## src/rtl/arith_pkg.sv

```systemverilog
// arith_pkg
//   Shared types and sizing helpers for the bit-serial arithmetic blocks.
//   - fsm_state_e : IDLE / RUN / DONE controller states
//   - cnt_width() : bit-counter width for a given operand width
package arith_pkg;

  typedef enum logic [1:0] {
    IDLE = 2'd0,
    RUN  = 2'd1,
    DONE = 2'd2
  } fsm_state_e;

  localparam int unsigned WIDTH_DEFAULT = 4;

  // $clog2(WIDTH), never narrower than one bit.
  function automatic int unsigned cnt_width(input int unsigned w);
    return (w < 2) ? 1 : $clog2(w);
  endfunction

  localparam int unsigned CNT_W_DEFAULT = cnt_width(WIDTH_DEFAULT);

endpackage

```

## src/rtl/one_bit_full_subtractor.sv

```systemverilog
// one_bit_full_subtractor
//   Gate-level one-bit full subtractor: a - b - bin.
//   Ports:
//     a, b, bin : minuend bit, subtrahend bit, borrow in
//     d         : difference bit
//     bout      : borrow out
module one_bit_full_subtractor (
  input  logic a,
  input  logic b,
  input  logic bin,
  output logic d,
  output logic bout
);

  logic a_xor_b;

  assign a_xor_b = a ^ b;
  assign d       = a_xor_b ^ bin;
  assign bout    = (~a & b) | (~a_xor_b & bin);

endmodule

```

## src/rtl/serial_full_subtractor.sv

```systemverilog
// serial_full_subtractor
//   Bit-serial D = A - B - Bin, one bit per clock, LSB first, behind a
//   start/done handshake. A single one-bit cell is reused every cycle.
//   Ports:
//     clk, rst_n   : clock, async active-low reset
//     start        : request, sampled only in IDLE
//     A, B, Bin    : operands, captured when start is accepted
//     busy         : high while in RUN
//     done         : one-cycle pulse, result valid
//     D, Bout, V   : registered difference, unsigned borrow, signed overflow
//
//   state | meaning
//   IDLE  | waiting for start; results hold
//   RUN   | one bit processed per clock
//   DONE  | one-cycle result-valid pulse
module serial_full_subtractor
  import arith_pkg::*;
#(
  parameter int WIDTH = WIDTH_DEFAULT
) (
  input  logic             clk,
  input  logic             rst_n,
  input  logic             start,
  input  logic [WIDTH-1:0] A,
  input  logic [WIDTH-1:0] B,
  input  logic             Bin,
  output logic             busy,
  output logic             done,
  output logic [WIDTH-1:0] D,
  output logic             Bout,
  output logic             V
);

  localparam int CNT_W = cnt_width(WIDTH);

  fsm_state_e       state_q, state_d;
  logic [WIDTH-1:0] a_sr_q, b_sr_q, diff_q;
  logic             br_q;
  logic [CNT_W-1:0] cnt_q;
  logic [WIDTH-1:0] d_q;
  logic             bout_q, v_q;

  logic             cell_d, cell_bout;
  logic             last_bit;
  logic [WIDTH-1:0] diff_d;

  one_bit_full_subtractor u_cell (
    .a    (a_sr_q[0]),
    .b    (b_sr_q[0]),
    .bin  (br_q),
    .d    (cell_d),
    .bout (cell_bout)
  );

  assign last_bit = (cnt_q == CNT_W'(WIDTH - 1));
  // New bit enters at the MSB so after WIDTH shifts bit 0 sits at the LSB.
  assign diff_d   = {cell_d, diff_q[WIDTH-1:1]};

  always_ff @(posedge clk or negedge rst_n) begin
    if (!rst_n) begin
      state_q <= IDLE;
    end else begin
      state_q <= state_d;
    end
  end

  always_comb begin
    state_d = state_q;
    unique case (state_q)
      IDLE:    if (start)    state_d = RUN;
      RUN:     if (last_bit) state_d = DONE;
      DONE:                  state_d = IDLE;
      default:               state_d = IDLE;
    endcase
  end

  always_comb begin
    busy = 1'b0;
    done = 1'b0;
    unique case (state_q)
      RUN:     busy = 1'b1;
      DONE:    done = 1'b1;
      default: ;
    endcase
  end

  always_ff @(posedge clk or negedge rst_n) begin
    if (!rst_n) begin
      a_sr_q <= '0;
      b_sr_q <= '0;
      diff_q <= '0;
      br_q   <= 1'b0;
      cnt_q  <= '0;
      d_q    <= '0;
      bout_q <= 1'b0;
      v_q    <= 1'b0;
    end else begin
      if (state_q == IDLE && start) begin
        a_sr_q <= A;
        b_sr_q <= B;
        br_q   <= Bin;
        cnt_q  <= '0;
      end else if (state_q == RUN) begin
        a_sr_q <= {1'b0, a_sr_q[WIDTH-1:1]};
        b_sr_q <= {1'b0, b_sr_q[WIDTH-1:1]};
        br_q   <= cell_bout;
        cnt_q  <= cnt_q + CNT_W'(1);
        diff_q <= diff_d;
        if (last_bit) begin
          d_q    <= diff_d;
          bout_q <= cell_bout;
          // Borrow into the MSB differing from borrow out means the
          // signed result left the representable range.
          v_q    <= br_q ^ cell_bout;
        end
      end
    end
  end

  assign D    = d_q;
  assign Bout = bout_q;
  assign V    = v_q;

endmodule

```

## config.mk

```make
export PLATFORM = ihp-sg13g2
export DESIGN_NAME = serial_full_subtractor
export DESIGN_NICKNAME = d
export VERILOG_FILES = /design/src/rtl/arith_pkg.sv /design/src/rtl/one_bit_full_subtractor.sv /design/src/rtl/serial_full_subtractor.sv
export SDC_FILE = /design/constraint.sdc
export NUM_CORES = 1
export LEC_CHECK = 0
export BUFFER_PORTS_ARGS = -buffer_cell sg13g2_buf_2
export CAP_MARGIN = 20
export CORE_MARGIN = 17
export CORE_UTILIZATION = 45
export CTS_CLUSTER_DIAMETER = 40
export DETAILED_ROUTE_END_ITERATION = 10
export GPL_TIMING_DRIVEN = 0
export PLACE_DENSITY = 0.77
export SYNTH_ARGS = -nofsm -noshare
export SYNTH_HDL_FRONTEND = slang
export SYNTH_SLANG_ARGS = --single-unit
```

## constraint.sdc

```tcl
create_clock -name clk -period 2.7 [get_ports clk]
set_clock_uncertainty 0.2 [all_clocks]
set_input_delay 0.675 -clock clk [delete_from_list [all_inputs] [get_ports clk]]
set_output_delay 0.675 -clock clk [all_outputs]
set_load 0.02 [all_outputs]
```

## ihp-sg13g2_excerpts/config.mk

```make
# From ihp-sg13g2/config.mk (excerpt)
# The design's config.mk overrides what is set with ?=.
export DONT_USE_CELLS += \
sg13g2_lgcp_1 \
sg13g2_sighold \
sg13g2_slgcp_1 \
sg13g2_dfrbp_2
export IO_PLACER_V ?= Metal2
export IO_PLACER_H ?= Metal3
export CORE_MARGIN ?= 17.5
export PLACE_DENSITY ?= 0.65
export MIN_ROUTING_LAYER    ?= Metal2
export MAX_ROUTING_LAYER    ?= Metal5
```

## ihp-sg13g2_excerpts/tech.lef

```lef
# From ihp-sg13g2/lef/sg13g2_tech.lef (excerpt)
LAYER Metal1
  TYPE ROUTING ;
  DIRECTION HORIZONTAL ;
  PITCH 0.42 ;
  WIDTH 0.16 ;
END Metal1
LAYER Metal2
  TYPE ROUTING ;
  DIRECTION VERTICAL ;
  PITCH 0.48 ;
  WIDTH 0.20 ;
END Metal2
LAYER Metal3
  TYPE ROUTING ;
  DIRECTION HORIZONTAL ;
  PITCH 0.42 ;
  WIDTH 0.20 ;
END Metal3
LAYER Metal4
  TYPE ROUTING ;
  DIRECTION VERTICAL ;
  PITCH 0.48 ;
  WIDTH 0.20 ;
END Metal4
LAYER Metal5
  TYPE ROUTING ;
  DIRECTION HORIZONTAL ;
  PITCH 0.42 ;
  WIDTH 0.20 ;
END Metal5
# From ihp-sg13g2/lef/sg13g2_stdcell.lef (excerpt)
SITE CoreSite
  CLASS CORE ;
  SIZE 0.48 BY 3.78 ;
END CoreSite
```

## ihp-sg13g2_excerpts/setRC.tcl

```tcl
# From ihp-sg13g2/setRC.tcl (excerpt)
# Resistance in kohm and capacitance in pF, per um of wire. Final timing uses extracted values instead.
set_layer_rc -layer Metal2 -resistance 2.53519E-03 -capacitance 1.69121E-04
set_layer_rc -layer Metal3 -resistance 1.54329E-03 -capacitance 1.82832E-04
set_layer_rc -layer Metal4 -resistance 6.31424E-04 -capacitance 1.66454E-04
set_layer_rc -layer Metal5 -resistance 6.84051E-04 -capacitance 8.57431E-05
set_wire_rc -signal -resistance 2.07259E-03 -capacitance 1.73072E-04
set_wire_rc -clock -resistance 2.48603E-03 -capacitance 1.44812E-04
```

## ihp-sg13g2_excerpts/cells.lib

```liberty
/* Parts of the Liberty data used for synthesis and timing (excerpt, values as in the source).
   Cells: for some kinds of gate, the type with the most instances after synthesis of the first run.
   Some cells of the worst setup path after synthesis of the first run are included. Delay tables
   are given for some arcs of that path, cut to the rows and columns near its slews and loads. The
   other tables are samples, cut to their first index points. Other cells, attributes and tables are
   omitted. */
/* ihp-sg13g2/lib/sg13g2_stdcell_typ_1p20V_25C.lib */
library (sg13g2_stdcell_typ_1p20V_25C) {
  delay_model : table_lookup;
  capacitive_load_unit (1,pf);
  leakage_power_unit : "1pW";
  time_unit : "1ns";
  voltage_unit : "1V";
  nom_temperature : 25;
  nom_voltage : 1.2;
  operating_conditions (sg13g2_stdcell_typ_1p20V_25C) {
    process : 1;
    temperature : 25;
    voltage : 1.2;
  }
  power_lut_template (POWER_7x7ds1) {
    variable_1 : input_transition_time;
    variable_2 : total_output_net_capacitance;
  }
  lu_table_template (TIMING_DELAY_7x7ds1) {
    variable_1 : input_net_transition;
    variable_2 : total_output_net_capacitance;
  }
  power_lut_template (passive_POWER_7x1ds1) {
    variable_1 : input_transition_time;
  }
  cell (sg13g2_a22oi_1) {
    area : 10.8486;
    cell_leakage_power : 138.865;
    pin (Y) {
      direction : "output";
      function : "!((A1*A2)+(B1*B2))";
      max_capacitance : 0.3;
    }
    pin (A1) {
      direction : "input";
      capacitance : 0.00310361;
      rise_capacitance : 0.00308057;
      fall_capacitance : 0.00312665;
    }
    pin (A2) {
      direction : "input";
      capacitance : 0.00309569;
      rise_capacitance : 0.00314706;
      fall_capacitance : 0.00304433;
    }
    pin (B1) {
      direction : "input";
      capacitance : 0.00303787;
      rise_capacitance : 0.00317505;
      fall_capacitance : 0.0029007;
    }
    pin (B2) {
      direction : "input";
      capacitance : 0.00301539;
      rise_capacitance : 0.00307879;
      fall_capacitance : 0.002952;
    }
  }
  cell (sg13g2_buf_1) {
    area : 7.2576;
    pin (X) {
      direction : "output";
      function : "A";
      max_capacitance : 0.3;
      timing () {
        related_pin : "A";
        timing_sense : positive_unate;
        timing_type : combinational;
        cell_fall (TIMING_DELAY_7x7ds1) {
          index_1 ("0.0186, 0.0966");
          index_2 ("0.0234, 0.039");
          values ( \
            "0.107891, 0.142774", \
            "0.142136, 0.177085" \
          );
        }
      }
    }
    pin (A) {
      direction : "input";
      capacitance : 0.00226339;
      rise_capacitance : 0.00229273;
      fall_capacitance : 0.00223405;
    }
  }
  cell (sg13g2_dfrbpq_1) {
    area : 48.9888;
    cell_leakage_power : 510.516;
    pin (Q) {
      direction : "output";
      function : "IQ";
      max_capacitance : 0.3;
      timing () {
        related_pin : "CLK";
        timing_sense : non_unate;
        timing_type : rising_edge;
        cell_fall (TIMING_DELAY_7x7ds1) {
          index_1 ("0.0186, 0.0966, 0.174");
          index_2 ("0.001, 0.0234");
          values ( \
            "0.154285, 0.209118", \
            "0.191894, 0.246853", \
            "0.217177, 0.272107" \
          );
        }
      }
    }
    pin (CLK) {
      direction : "input";
      capacitance : 0.00276968;
      rise_capacitance : 0.00296935;
      fall_capacitance : 0.00253673;
      internal_power () {
        rise_power (passive_POWER_7x1ds1) {
          index_1 ("0.0186, 0.0966, 0.174");
          values ( \
            "0.0110468, 0.0106605, 0.0106869" \
          );
        }
      }
    }
    pin (D) {
      direction : "input";
      capacitance : 0.00141962;
      rise_capacitance : 0.00140953;
      fall_capacitance : 0.00142972;
    }
    pin (RESET_B) {
      direction : "input";
      capacitance : 0.00508666;
      rise_capacitance : 0.00509659;
      fall_capacitance : 0.00507838;
    }
    ff (IQ,IQN) {
      clear : "RESET_B'";
      clocked_on : "CLK";
      next_state : "D";
    }
  }
  cell (sg13g2_inv_1) {
    area : 5.4432;
    cell_leakage_power : 63.0032;
    pin (Y) {
      direction : "output";
      function : "!(A)";
      max_capacitance : 0.3;
    }
    pin (A) {
      direction : "input";
      capacitance : 0.00286745;
      rise_capacitance : 0.0029192;
      fall_capacitance : 0.00281571;
    }
  }
  cell (sg13g2_mux2_1) {
    area : 18.144;
    cell_leakage_power : 246.339;
    pin (X) {
      direction : "output";
      function : "(!S*A0)+(S*A1)";
      max_capacitance : 0.3;
      internal_power () {
        related_pin : "S";
        rise_power (POWER_7x7ds1) {
          index_1 ("0.0186, 0.0966, 0.174");
          index_2 ("0.001, 0.0234, 0.039");
          values ( \
            "0.00907677, 0.00945737, 0.00948487", \
            "0.00898543, 0.00934673, 0.00940513", \
            "0.00895423, 0.00924473, 0.00930633" \
          );
        }
      }
    }
    pin (A0) {
      direction : "input";
      capacitance : 0.00278055;
      rise_capacitance : 0.00282301;
      fall_capacitance : 0.00273808;
    }
    pin (A1) {
      direction : "input";
      capacitance : 0.00288461;
      rise_capacitance : 0.0029269;
      fall_capacitance : 0.00284232;
    }
    pin (S) {
      direction : "input";
      capacitance : 0.00505031;
      rise_capacitance : 0.00509659;
      fall_capacitance : 0.00500403;
    }
  }
  cell (sg13g2_nor2_1) {
    area : 7.2576;
    pin (Y) {
      direction : "output";
      function : "!(A+B)";
      max_capacitance : 0.3;
      timing () {
        related_pin : "A";
        timing_sense : negative_unate;
        timing_type : combinational;
        cell_rise (TIMING_DELAY_7x7ds1) {
          index_1 ("0.0966, 0.174");
          index_2 ("0.001, 0.0234");
          values ( \
            "0.0656106, 0.20404", \
            "0.078468, 0.231196" \
          );
        }
      }
    }
    pin (A) {
      direction : "input";
      capacitance : 0.00304068;
      rise_capacitance : 0.00301218;
      fall_capacitance : 0.00306918;
    }
    pin (B) {
      direction : "input";
      capacitance : 0.00291906;
      rise_capacitance : 0.00299277;
      fall_capacitance : 0.00284534;
    }
  }
  cell (sg13g2_o21ai_1) {
    area : 9.072;
    cell_leakage_power : 126.64;
    pin (Y) {
      direction : "output";
      function : "!((A1+A2)*B1)";
      max_capacitance : 0.3;
    }
    pin (A1) {
      direction : "input";
      capacitance : 0.00337155;
      rise_capacitance : 0.00346418;
      fall_capacitance : 0.00327892;
    }
    pin (A2) {
      direction : "input";
      capacitance : 0.0033406;
      rise_capacitance : 0.00352754;
      fall_capacitance : 0.00315366;
    }
    pin (B1) {
      direction : "input";
      capacitance : 0.00320963;
      rise_capacitance : 0.00329962;
      fall_capacitance : 0.00311964;
    }
  }
}
```

# Use of the excerpt's cells after synthesis of the first run
# synth_cells_by_type
cell	n	area_um2
dfrbpq_1	22	1077.8
o21ai_1	14	127.0
a22oi_1	13	141.0
mux2_1	10	181.4
inv_1	3	16.3
buf_1	2	14.5
nor2_1	2	14.5
types not in the excerpt (16)	24	268.5
all cells	90	1841.1

# Worst setup path after synthesis of the first run, arc by arc
# Ideal clock, no wire load.
# synth_path_start
path_kind	register to output
launch_clock_arrival_ns	0.0000
# synth_arcs
cell	arc	edge_in_out	input_slew_ns	load_pF	arc_delay_ns
dfrbpq_1	CLK -> Q	rise -> fall	0.0000	0.0187	0.1886
buf_1	A -> X	fall -> fall	0.0652	0.0320	0.1475
nor2_1	A -> Y	fall -> rise	0.1056	0.0200	0.1859
# synth_capture
t_arrival_ns	0.5220
t_required_ns	1.8250
setup_slack_ns	1.3030

==> qor.txt, run 1 <==
TritonCTS clock tree: done
RSZ-0062 raised after global routing: no
Syn Area/Cell: 20.5 µm²
Gr usage total: 0.0527
Largest net degree at the start of global routing: 9
CP Cell Sequence: inv_4 > nand2_2 > inv_4 > buf_1 > buf_2
Dpl cells: 115
Buffer depth of the longest clock path: 2
Die area: 9600 µm²
Buf/Inv on CP: 4
Tcrit/Tclk final: 0.684
Status: finished, final reports clean
Hold Path Sink: b_sr_q[2]
Ys flop type: dfrbpq_1
GPL Wtd Cong: 0.495
Clock root cell: buf_2
DRT Metal2 WL: 1.61 mm
Total negative slack: 0 ns
Kind of cell adding the most delay to the critical path: buffers and inverters
Hold Vio Cnt, Final: 0
Worst-Skew Late Latency: 0.20 ns
Final Setup Violations: 0
Post-CTS setup buffer count: 0
TritonRoute pass-1 iters: 4
Syn. warnings: 1
Hold/Removal Path Class: register to register
Most frequent cells in the layout: 24 x buf_2, 22 x dfrbpq_1, 14 x o21ai_1
Layout Nets: 134
Critical path class: register to output pin
Hold Path Depth: 2
Leakage: 0.118 µW
Initial antenna violation count: 0
Final ANT Viol Nets: 0
DRC errors left: 0
Distinct cells, synth: 23
Post-Syn Area: 1840 µm²
Post-Syn Nets: 102
CTS resizes: 0
Vias/cell: 6.56
Tap Cells: 0
Number of max-fanout violations in the final report: 0
Clock transition at the registers of the reported paths: 0.07 ns
Max Cap Violations: 0
Routed wl Metal4: 66 µm
Worst Path Max Fanout: 8
Fraction of layout cells with a size suffix above 1: 0.238
Global-route wire length before repair: 5.46 mm
H-tree Lvls: 2
Via count: 800
Row count: 16
Reg-to-reg startpoint: state_q[1]
Vias in the first global route: 876
Crit path top cell by count: inv_4
# hold bufs at CTS: 0
Critical Path Start Type: register
Tmin final: 1.85 ns
IO buf count: 19
Largest stage delay, worst path: 0.26 ns
Critical Path Source: state_q[1]
Clk sink count: 22
N_diodes: 0
Initial Util: 0.481
CTS buffer count: 5
Critical Path Slowest Stage Cell: dfrbpq_1
Slew HR: 0.909
Die W: 98.0 µm
# IOs: 20
FF+latch count, synth: 22
Commonest non-fill, non-tap cell in the layout: buf_2
Syn-to-layout area delta: 14.8%
Routed wire length: 3.21 mm
Sequential element share of the synthesized area: 0.585
WL per Instance: 26.3 µm
Metal3 WL: 1.53 mm
Worst Setup End Kind: output pin
Reg-to-Reg End: D[2]
DIE HEIGHT: 98.0 µm
Peak VDD IR: 3.44 mV
Grt ovf: 0
Core Area: 3830 µm²
Worst Tran Pin Value: 0.227 ns
Reg2reg setup slack: 1.56 ns
Fmax: 541 MHz
Detailed Route Iter0 Violations: 45
Worst Path Required: 1.82 ns
Finished Layout Cells: 122
Worst R2R Path Depth: 6
PD cells: 563 nW/µm²
Crit path DAT: 0.97 ns
Hold Crit Start: b_sr_q[2]
Detailed placement HPWL: 2.37 mm
Slew Viols, Final: 0
Cells after Synth: 90
-- registers in the layout, indices dropped and copies added (netlist names) --
signal	cells
a_sr_q	4
br_q	1
V	1
cnt_q	2
state_q	2
diff_q	3
D	4
Bout	1
b_sr_q	4
-- cell usage after synthesis, types with 2 or more instances --
cell      count  area (µm²)
or2_1         2        18.1
o21ai_1      14         127
dfrbpq_1     22        1080
nand2b_1      2        18.1
a21oi_1       2        18.1
mux2_1       10         181
a22oi_1      13         141
and3_1        2        25.4
nor2_1        2        14.5
inv_1         3        16.3
xnor2_1       2        29.0
nand2_1       2        14.5
nor2b_1       2        18.1
buf_1         2        14.5
inv_4         2        21.8
-- through the flow --
step	utilization	hold WS (ns)	area (µm²)	total power, µW	worst slack, ns
after floorplan	-	0.0705	1840	971	1.30
after global routing	0.552	0.146	2110	1260	0.747
final	0.552	0.118	2110	1190	0.852
after CTS	0.552	0.121	2110	1200	0.836
after detailed placement	0.537	0.101	2060	1090	1.07
after global placement	0.526	0.0927	2010	1070	1.18
-- cell families after synthesis --
family / after synthesis / synth area share
compound gates: 31 / 0.170
xor+xnor: 2 / 0.0158
buf+inv: 8 / 0.0414
flops: 22 / 0.585
mux: 10 / 0.0985
simple gates: 17 / 0.0887
-- area by class of cell --
| type | instances | area [µm²] |
|---|---|---|
| fillers | 208 | 1720 |
| flip-flops and latches | 22 | 1080 |
| multi-input cells | 60 | 688 |
| repair buffers | 25 | 216 |
| clock buffers | 5 | 45.4 |
| plain buffers | 3 | 38.1 |
| inverters | 5 | 38.1 |
| clock inverters | 2 | 10.9 |
-- report_power, final --
group	total [µW]	switching, µW	internal (µW)
logic	364	175	189
clock network	110	70.6	39.3
registers	716	77.0	639
-- how the worst max path moves through the flow --
| stage | end | slack, ns | depth (start not counted) |
|---|---|---|---|
| after floorplan | done | 1.30 | 2 |
| after global placement | done | 1.18 | 3 |
| after detailed placement | busy | 1.07 | 5 |
| after CTS | busy | 0.84 | 5 |
| after global routing | busy | 0.75 | 5 |
| final | busy | 0.85 | 5 |
-- routing by layer --
layer	part of all wire	up-vias	global-route usage
Metal2	0.50	373	0.126
Metal5	0	-	0
Metal4	0.021	0	0.00418
Metal1	-	410	-
Metal3	0.48	17	0.0859
-- worst register-to-register path, delay by kind of cell, from the launching register on --
family / cells / stage delay [ns]
mux: 1 / 0.15
flops: 1 / 0.26
buf+inv: 3 / 0.18
simple gates: 2 / 0.23
Note: power is estimated with default switching activity, not from simulation.
==> inputs of run 2 (changes only) <==
==> constraint.sdc (replaced) <==
create_clock -name clk -period 1.7 [get_ports clk]
set_clock_uncertainty 0.2 [all_clocks]
set_input_delay 0.425 -clock clk [delete_from_list [all_inputs] [get_ports clk]]
set_output_delay 0.425 -clock clk [all_outputs]
set_load 0.02 [all_outputs]
==> qor.txt, run 2 (synthesized netlist as in run 1, its figures left out) <==
Final Setup Violations: 0 (unchanged)
Routed wire length: 3.21 mm (about the same)
# IOs: 20 (unchanged)
Critical Path Start Type: register
Buffer depth of the longest clock path: 2 (unchanged)
Row count: 16 (unchanged)
Tcrit/Tclk final: 0.923
Finished Layout Cells: 122 (unchanged)
Peak VDD IR: 5.46 mV (+59%)
Fraction of layout cells with a size suffix above 1: 0.246 (+0.00820)
Crit path DAT: 0.94 ns (-0.03 ns)
RSZ-0062 raised after global routing: no
Initial antenna violation count: 0 (unchanged)
# hold bufs at CTS: 0 (unchanged)
Worst R2R Path Depth: 6 (unchanged)
Slew Viols, Final: 0 (unchanged)
Dpl cell area: 2060 µm² (unchanged)
Die area: 9600 µm² (unchanged)
Layout Nets: 134 (unchanged)
Share of the core filled with cells in the final layout: 0.552 (about the same)
Gr usage total: 0.0527 (unchanged)
Total negative slack: 0 ns (unchanged)
DIE HEIGHT: 98.0 µm (unchanged)
Commonest non-fill, non-tap cell in the layout: buf_2
Routed wl Metal4: 66 µm (unchanged)
Critical Path Slowest Stage Cell: dfrbpq_1
Fmax: 637 MHz
Hold Path Depth: 2 (unchanged)
Global-route wire length before repair: 5.46 mm (unchanged)
TritonRoute pass-1 iters: 4 (unchanged)
DRT Metal2 WL: 1.61 mm (unchanged)
Tmin final: 1.57 ns
IO buf count: 19 (unchanged)
Vias/cell: 6.57 (+0.25%)
Tap Cells: 0 (unchanged)
Metal3 WL: 1.54 mm (+0.20%)
Worst Path Required: 1.07 ns (-0.75 ns)
Die W: 98.0 µm (unchanged)
Crit path top cell by count: buf_1
Status: finished, final reports clean
Core Area: 3830 µm² (unchanged)
WL per Instance: 26.3 µm (about the same)
Reg-to-reg startpoint: state_q[1]
Post-CTS setup buffer count: 0 (unchanged)
Detailed Route Iter0 Violations: 45 (unchanged)
Hold Crit Start: b_sr_q[2]
Hold/Removal Path Class: register to register
Clock root cell: buf_2
Max Cap Violations: 0 (unchanged)
Largest net degree at the start of global routing: 9 (unchanged)
Number of max-fanout violations in the final report: 0 (unchanged)
H-tree Lvls: 2 (unchanged)
GPL Wtd Cong: 0.495 (unchanged)
Critical path class: register to output pin
Syn-to-layout area delta: 14.9% (about the same)
Final ANT Viol Nets: 0 (unchanged)
Largest stage delay, worst path: 0.25 ns (about the same)
PD cells: 895 nW/µm² (+59%)
Detailed placement HPWL: 2.37 mm (unchanged)
Worst Setup End Kind: output pin
Most frequent cells in the layout: 25 x buf_2, 22 x dfrbpq_1, 14 x o21ai_1
CP Cell Sequence: buf_1 > buf_1 > nor2_1 > buf_2
Worst-Skew Late Latency: 0.20 ns (about the same)
Clock transition at the registers of the reported paths: 0.07 ns (about the same)
Leakage: 0.118 µW (about the same)
Fin area: 2120 µm² (about the same)
Via count: 802 (+0.25%)
Hold Vio Cnt, Final: 0 (unchanged)
Initial Util: 0.481 (unchanged)
Reg-to-Reg End: D[2]
Grt ovf: 0 (unchanged)
Worst Tran Pin Value: 0.227 ns (unchanged)
DRC errors left: 0 (unchanged)
CTS buffer count: 5 (unchanged)
Reg2reg setup slack: 0.56 ns (-1.00 ns)
Slew HR: 0.909 (unchanged)
Hold Path Sink: b_sr_q[2]
Dpl cells: 115 (unchanged)
N_diodes: 0 (unchanged)
TritonCTS clock tree: done
Clk sink count: 22 (unchanged)
Vias in the first global route: 876 (unchanged)
Worst Path Max Fanout: 8 (unchanged)
## run 2: through the flow
stage | power, µW | setup WS (ns) | hold slack (ns)
4_1_cts | 1900 | 0.0864 | 0.121
6_report | 1890 | 0.130 | 0.118
5_1_grt | 2010 | 0.0357 | 0.146
2_1_floorplan | 1540 | 0.553 | 0.0705
3_5_place_dp | 1730 | 0.323 | 0.101
3_3_place_gp | 1690 | 0.434 | 0.0927
## run 2: power by group
part,switching (µW),total [µW],internal [µW]
Clock,112,175,62.5
Combinational,279,582,303
Sequential,122,1140,1020
Total,513,1890,1380
## run 2: layout make-up
type | instances | area [µm²]
timing repair buffer | 25 | 218
inverter | 5 | 38.1
multi-input combinational | 60 | 688
buffer | 3 | 38.1
fill | 207 | 1720
clock buffer | 5 | 45.4
clock inverter | 2 | 10.9
sequential | 22 | 1080
## run 2: what timing repair did
action                     4_1_cts  5_1_grt
resized for setup                0        1
hold endpoints to repair         0        0
setup endpoints to repair        0        1
## run 2: worst max-delay path by stage
stage / from / to / slack, ns
final: state_q[0] / done / 0.13
after global routing: state_q[0] / done / 0.04
after CTS: state_q[1] / busy / 0.09
after detailed placement: state_q[1] / busy / 0.32
after global placement: state_q[0] / done / 0.43
after floorplan: state_q[0] / done / 0.55
## run 2: metal layers
layer   track usage  up-vias  part of all wire
Metal1            -      410                 -
Metal4      0.00418        0             0.021
Metal3       0.0859       17              0.48
Metal5            0        -                 0
Metal2        0.126      375              0.50
## run 2: critical path: cells and delay by family (launching register included)
kind,cells,cell delay (ns)
buf+inv,3,0.41
simple gates,1,0.08
flops,1,0.25
==> inputs of run 3 (changes only) <==
--- a/config.mk
+++ b/config.mk
@@ -9,6 +9,7 @@
 export CAP_MARGIN = 20
 export CORE_MARGIN = 17
 export CORE_UTILIZATION = 45
+export CTS_BUF_LIST = sg13g2_buf_16
 export CTS_CLUSTER_DIAMETER = 40
 export DETAILED_ROUTE_END_ITERATION = 10
 export GPL_TIMING_DRIVEN = 0
==> qor.txt, run 3 (synthesized netlist as in run 1, its figures left out) <==
Fraction of layout cells with a size suffix above 1: 0.238 (-0.00820)
Gr usage total: 0.0518 (-0.000893)
Slew Viols, Final: 0 (unchanged)
Tap Cells: 0 (unchanged)
Row count: 16 (unchanged)
TritonRoute pass-1 iters: 4 (unchanged)
Number of max-fanout violations in the final report: 0 (unchanged)
Clock root cell: buf_16
Tmin final: 1.51 ns (-0.0640 ns)
Hold Crit Start: b_sr_q[2]
Hold/Removal Path Class: register to register
Hold Path Depth: 2 (unchanged)
Worst-Skew Late Latency: 0.13 ns (-0.07 ns)
Area of the multi-input gates: 688 µm² (unchanged)
Worst R2R Path Depth: 6 (unchanged)
Pre-CTS setup slack: 0.323 ns (unchanged)
CTS buffer count: 5 (unchanged)
Hold Vio Cnt, Final: 0 (unchanged)
Global-route wire length before repair: 5.46 mm (+0.13%)
Finished Layout Cells: 122 (unchanged)
Post-CTS setup buffer count: 0 (unchanged)
Max Cap Violations: 0 (unchanged)
FF+latch area: 1080 µm² (unchanged)
IO buf count: 19 (unchanged)
Largest net degree at the start of global routing: 9 (unchanged)
Power, Total: 2310 µW (+22%)
GPL Wtd Cong: 0.495 (unchanged)
Detailed placement HPWL: 2.37 mm (unchanged)
Buf/Inv on CP: 4 (+1)
# IOs: 20 (unchanged)
Worst setup margin: 0.194 ns (+0.0640 ns)
Worst Setup End Kind: output pin
CP Cell Sequence: inv_4 > nand2_2 > inv_4 > buf_1 > buf_2
DRT Metal2 WL: 1.54 mm (-4.4%)
Worst Path Max Fanout: 8 (unchanged)
Total negative slack: 0 ns (unchanged)
Critical Path Slowest Stage Cell: dfrbpq_1
PD cells: 1010 nW/µm² (+13%)
Worst Tran Pin Value: 0.223 ns (-0.00413 ns)
Fmax: 664 MHz (+4.2%)
N_diodes: 0 (unchanged)
Slew HR: 0.911 (+0.00165)
Critical Path Start Type: register
Levels on crit path: 5 (+1)
Final ANT Viol Nets: 0 (unchanged)
Fill count: 197 (-4.8%)
Peak VDD IR: 5.72 mV (+4.7%)
Tcrit/Tclk final: 0.886 (-0.0376)
Hold Path Sink: b_sr_q[2]
Buffer depth of the longest clock path: 2 (unchanged)
Commonest non-fill, non-tap cell in the layout: dfrbpq_1
Syn-to-layout area delta: 24.6%
Dpl cells: 115 (unchanged)
H-tree Lvls: 2 (unchanged)
Vias in the first global route: 880 (+0.46%)
CTS resizes: 0 (unchanged)
Routed wl Metal4: 114 µm (+73%)
Reg2reg setup slack: 0.57 ns (about the same)
Status: finished, final reports clean
Largest stage delay, worst path: 0.24 ns (about the same)
Reg-to-reg startpoint: state_q[1]
Reg-to-Reg End: V
Routed wire length: 3.14 mm (-2.1%)
Crit path DAT: 0.88 ns (-0.06 ns)
RSZ-0062 raised after global routing: no
Core Area: 3830 µm² (unchanged)
Via count: 804 (+0.25%)
Leakage: 0.113 µW (-5.0%)
Detailed Route Iter0 Violations: 39 (-13%)
Kind of cell adding the most delay to the critical path: buffers and inverters
Most frequent cells in the layout: 22 x dfrbpq_1, 19 x buf_2, 14 x o21ai_1
DRC errors left: 0 (unchanged)
Clock transition at the registers of the reported paths: 0.02 ns (-0.05 ns)
Die area: 9600 µm² (unchanged)
Initial antenna violation count: 0 (unchanged)
Grt ovf: 0 (unchanged)
Final Setup Violations: 0 (unchanged)
Worst Path Required: 1.07 ns (about the same)
Initial Util: 0.481 (unchanged)
Critical path class: register to output pin
Crit path top cell by count: inv_4
WL per Instance: 25.8 µm (-2.1%)
DIE HEIGHT: 98.0 µm (unchanged)
Metal3 WL: 1.49 mm (-2.9%)
Layout Nets: 134 (unchanged)
Clk sink count: 22 (unchanged)
TritonCTS clock tree: done
Vias/cell: 6.59 (+0.25%)
Die W: 98.0 µm (unchanged)
# hold bufs at CTS: 0 (unchanged)
## run 3: worst reg2reg max path, stage by stage (launching register included)
cell and delay, ns:
dfrbpq_1 0.24, inv_4 0.05, nand2_2 0.09, inv_4 0.04
and3_1 0.14, buf_8 0.09, mux2_1 0.15
## run 3: power breakdown
group	switching, µW	total [µW]	internal, µW
combinational	276	576	300
clock	160	591	431
sequential	122	1150	1020
## run 3: layout make-up
type	instances	area share
timing repair buffer	25	0.0941
sequential	22	0.470
multi-input combinational	60	0.300
buffer	3	0.0166
clock inverter	2	0.00474
inverter	5	0.0166
clock buffer	5	0.0988
## run 3: how the worst max path moves through the flow
| stage | end | startpoint | slack (ns) |
|---|---|---|---|
| after floorplan | done | state_q[0] | 0.55 |
| after global placement | done | state_q[0] | 0.43 |
| after detailed placement | busy | state_q[1] | 0.32 |
| after CTS | busy | state_q[1] | 0.17 |
| after global routing | busy | state_q[1] | 0.11 |
| final | busy | state_q[1] | 0.19 |
## run 3: per-stage QoR
stage	hold slack, ns	cell area, µm²	utilization
after global placement	0.0927	2010	0.526
final	0.105	2300	0.599
after floorplan	0.0705	1840	-
after CTS	0.108	2300	0.599
after global routing	0.134	2300	0.599
after detailed placement	0.101	2060	0.537
## run 3: metal layers
layer,track usage,share of wire,up-vias
Metal5,0,0,-
Metal4,0.00261,0.036,0
Metal3,0.0828,0.47,25
Metal2,0.128,0.49,367
Metal1,-,-,412
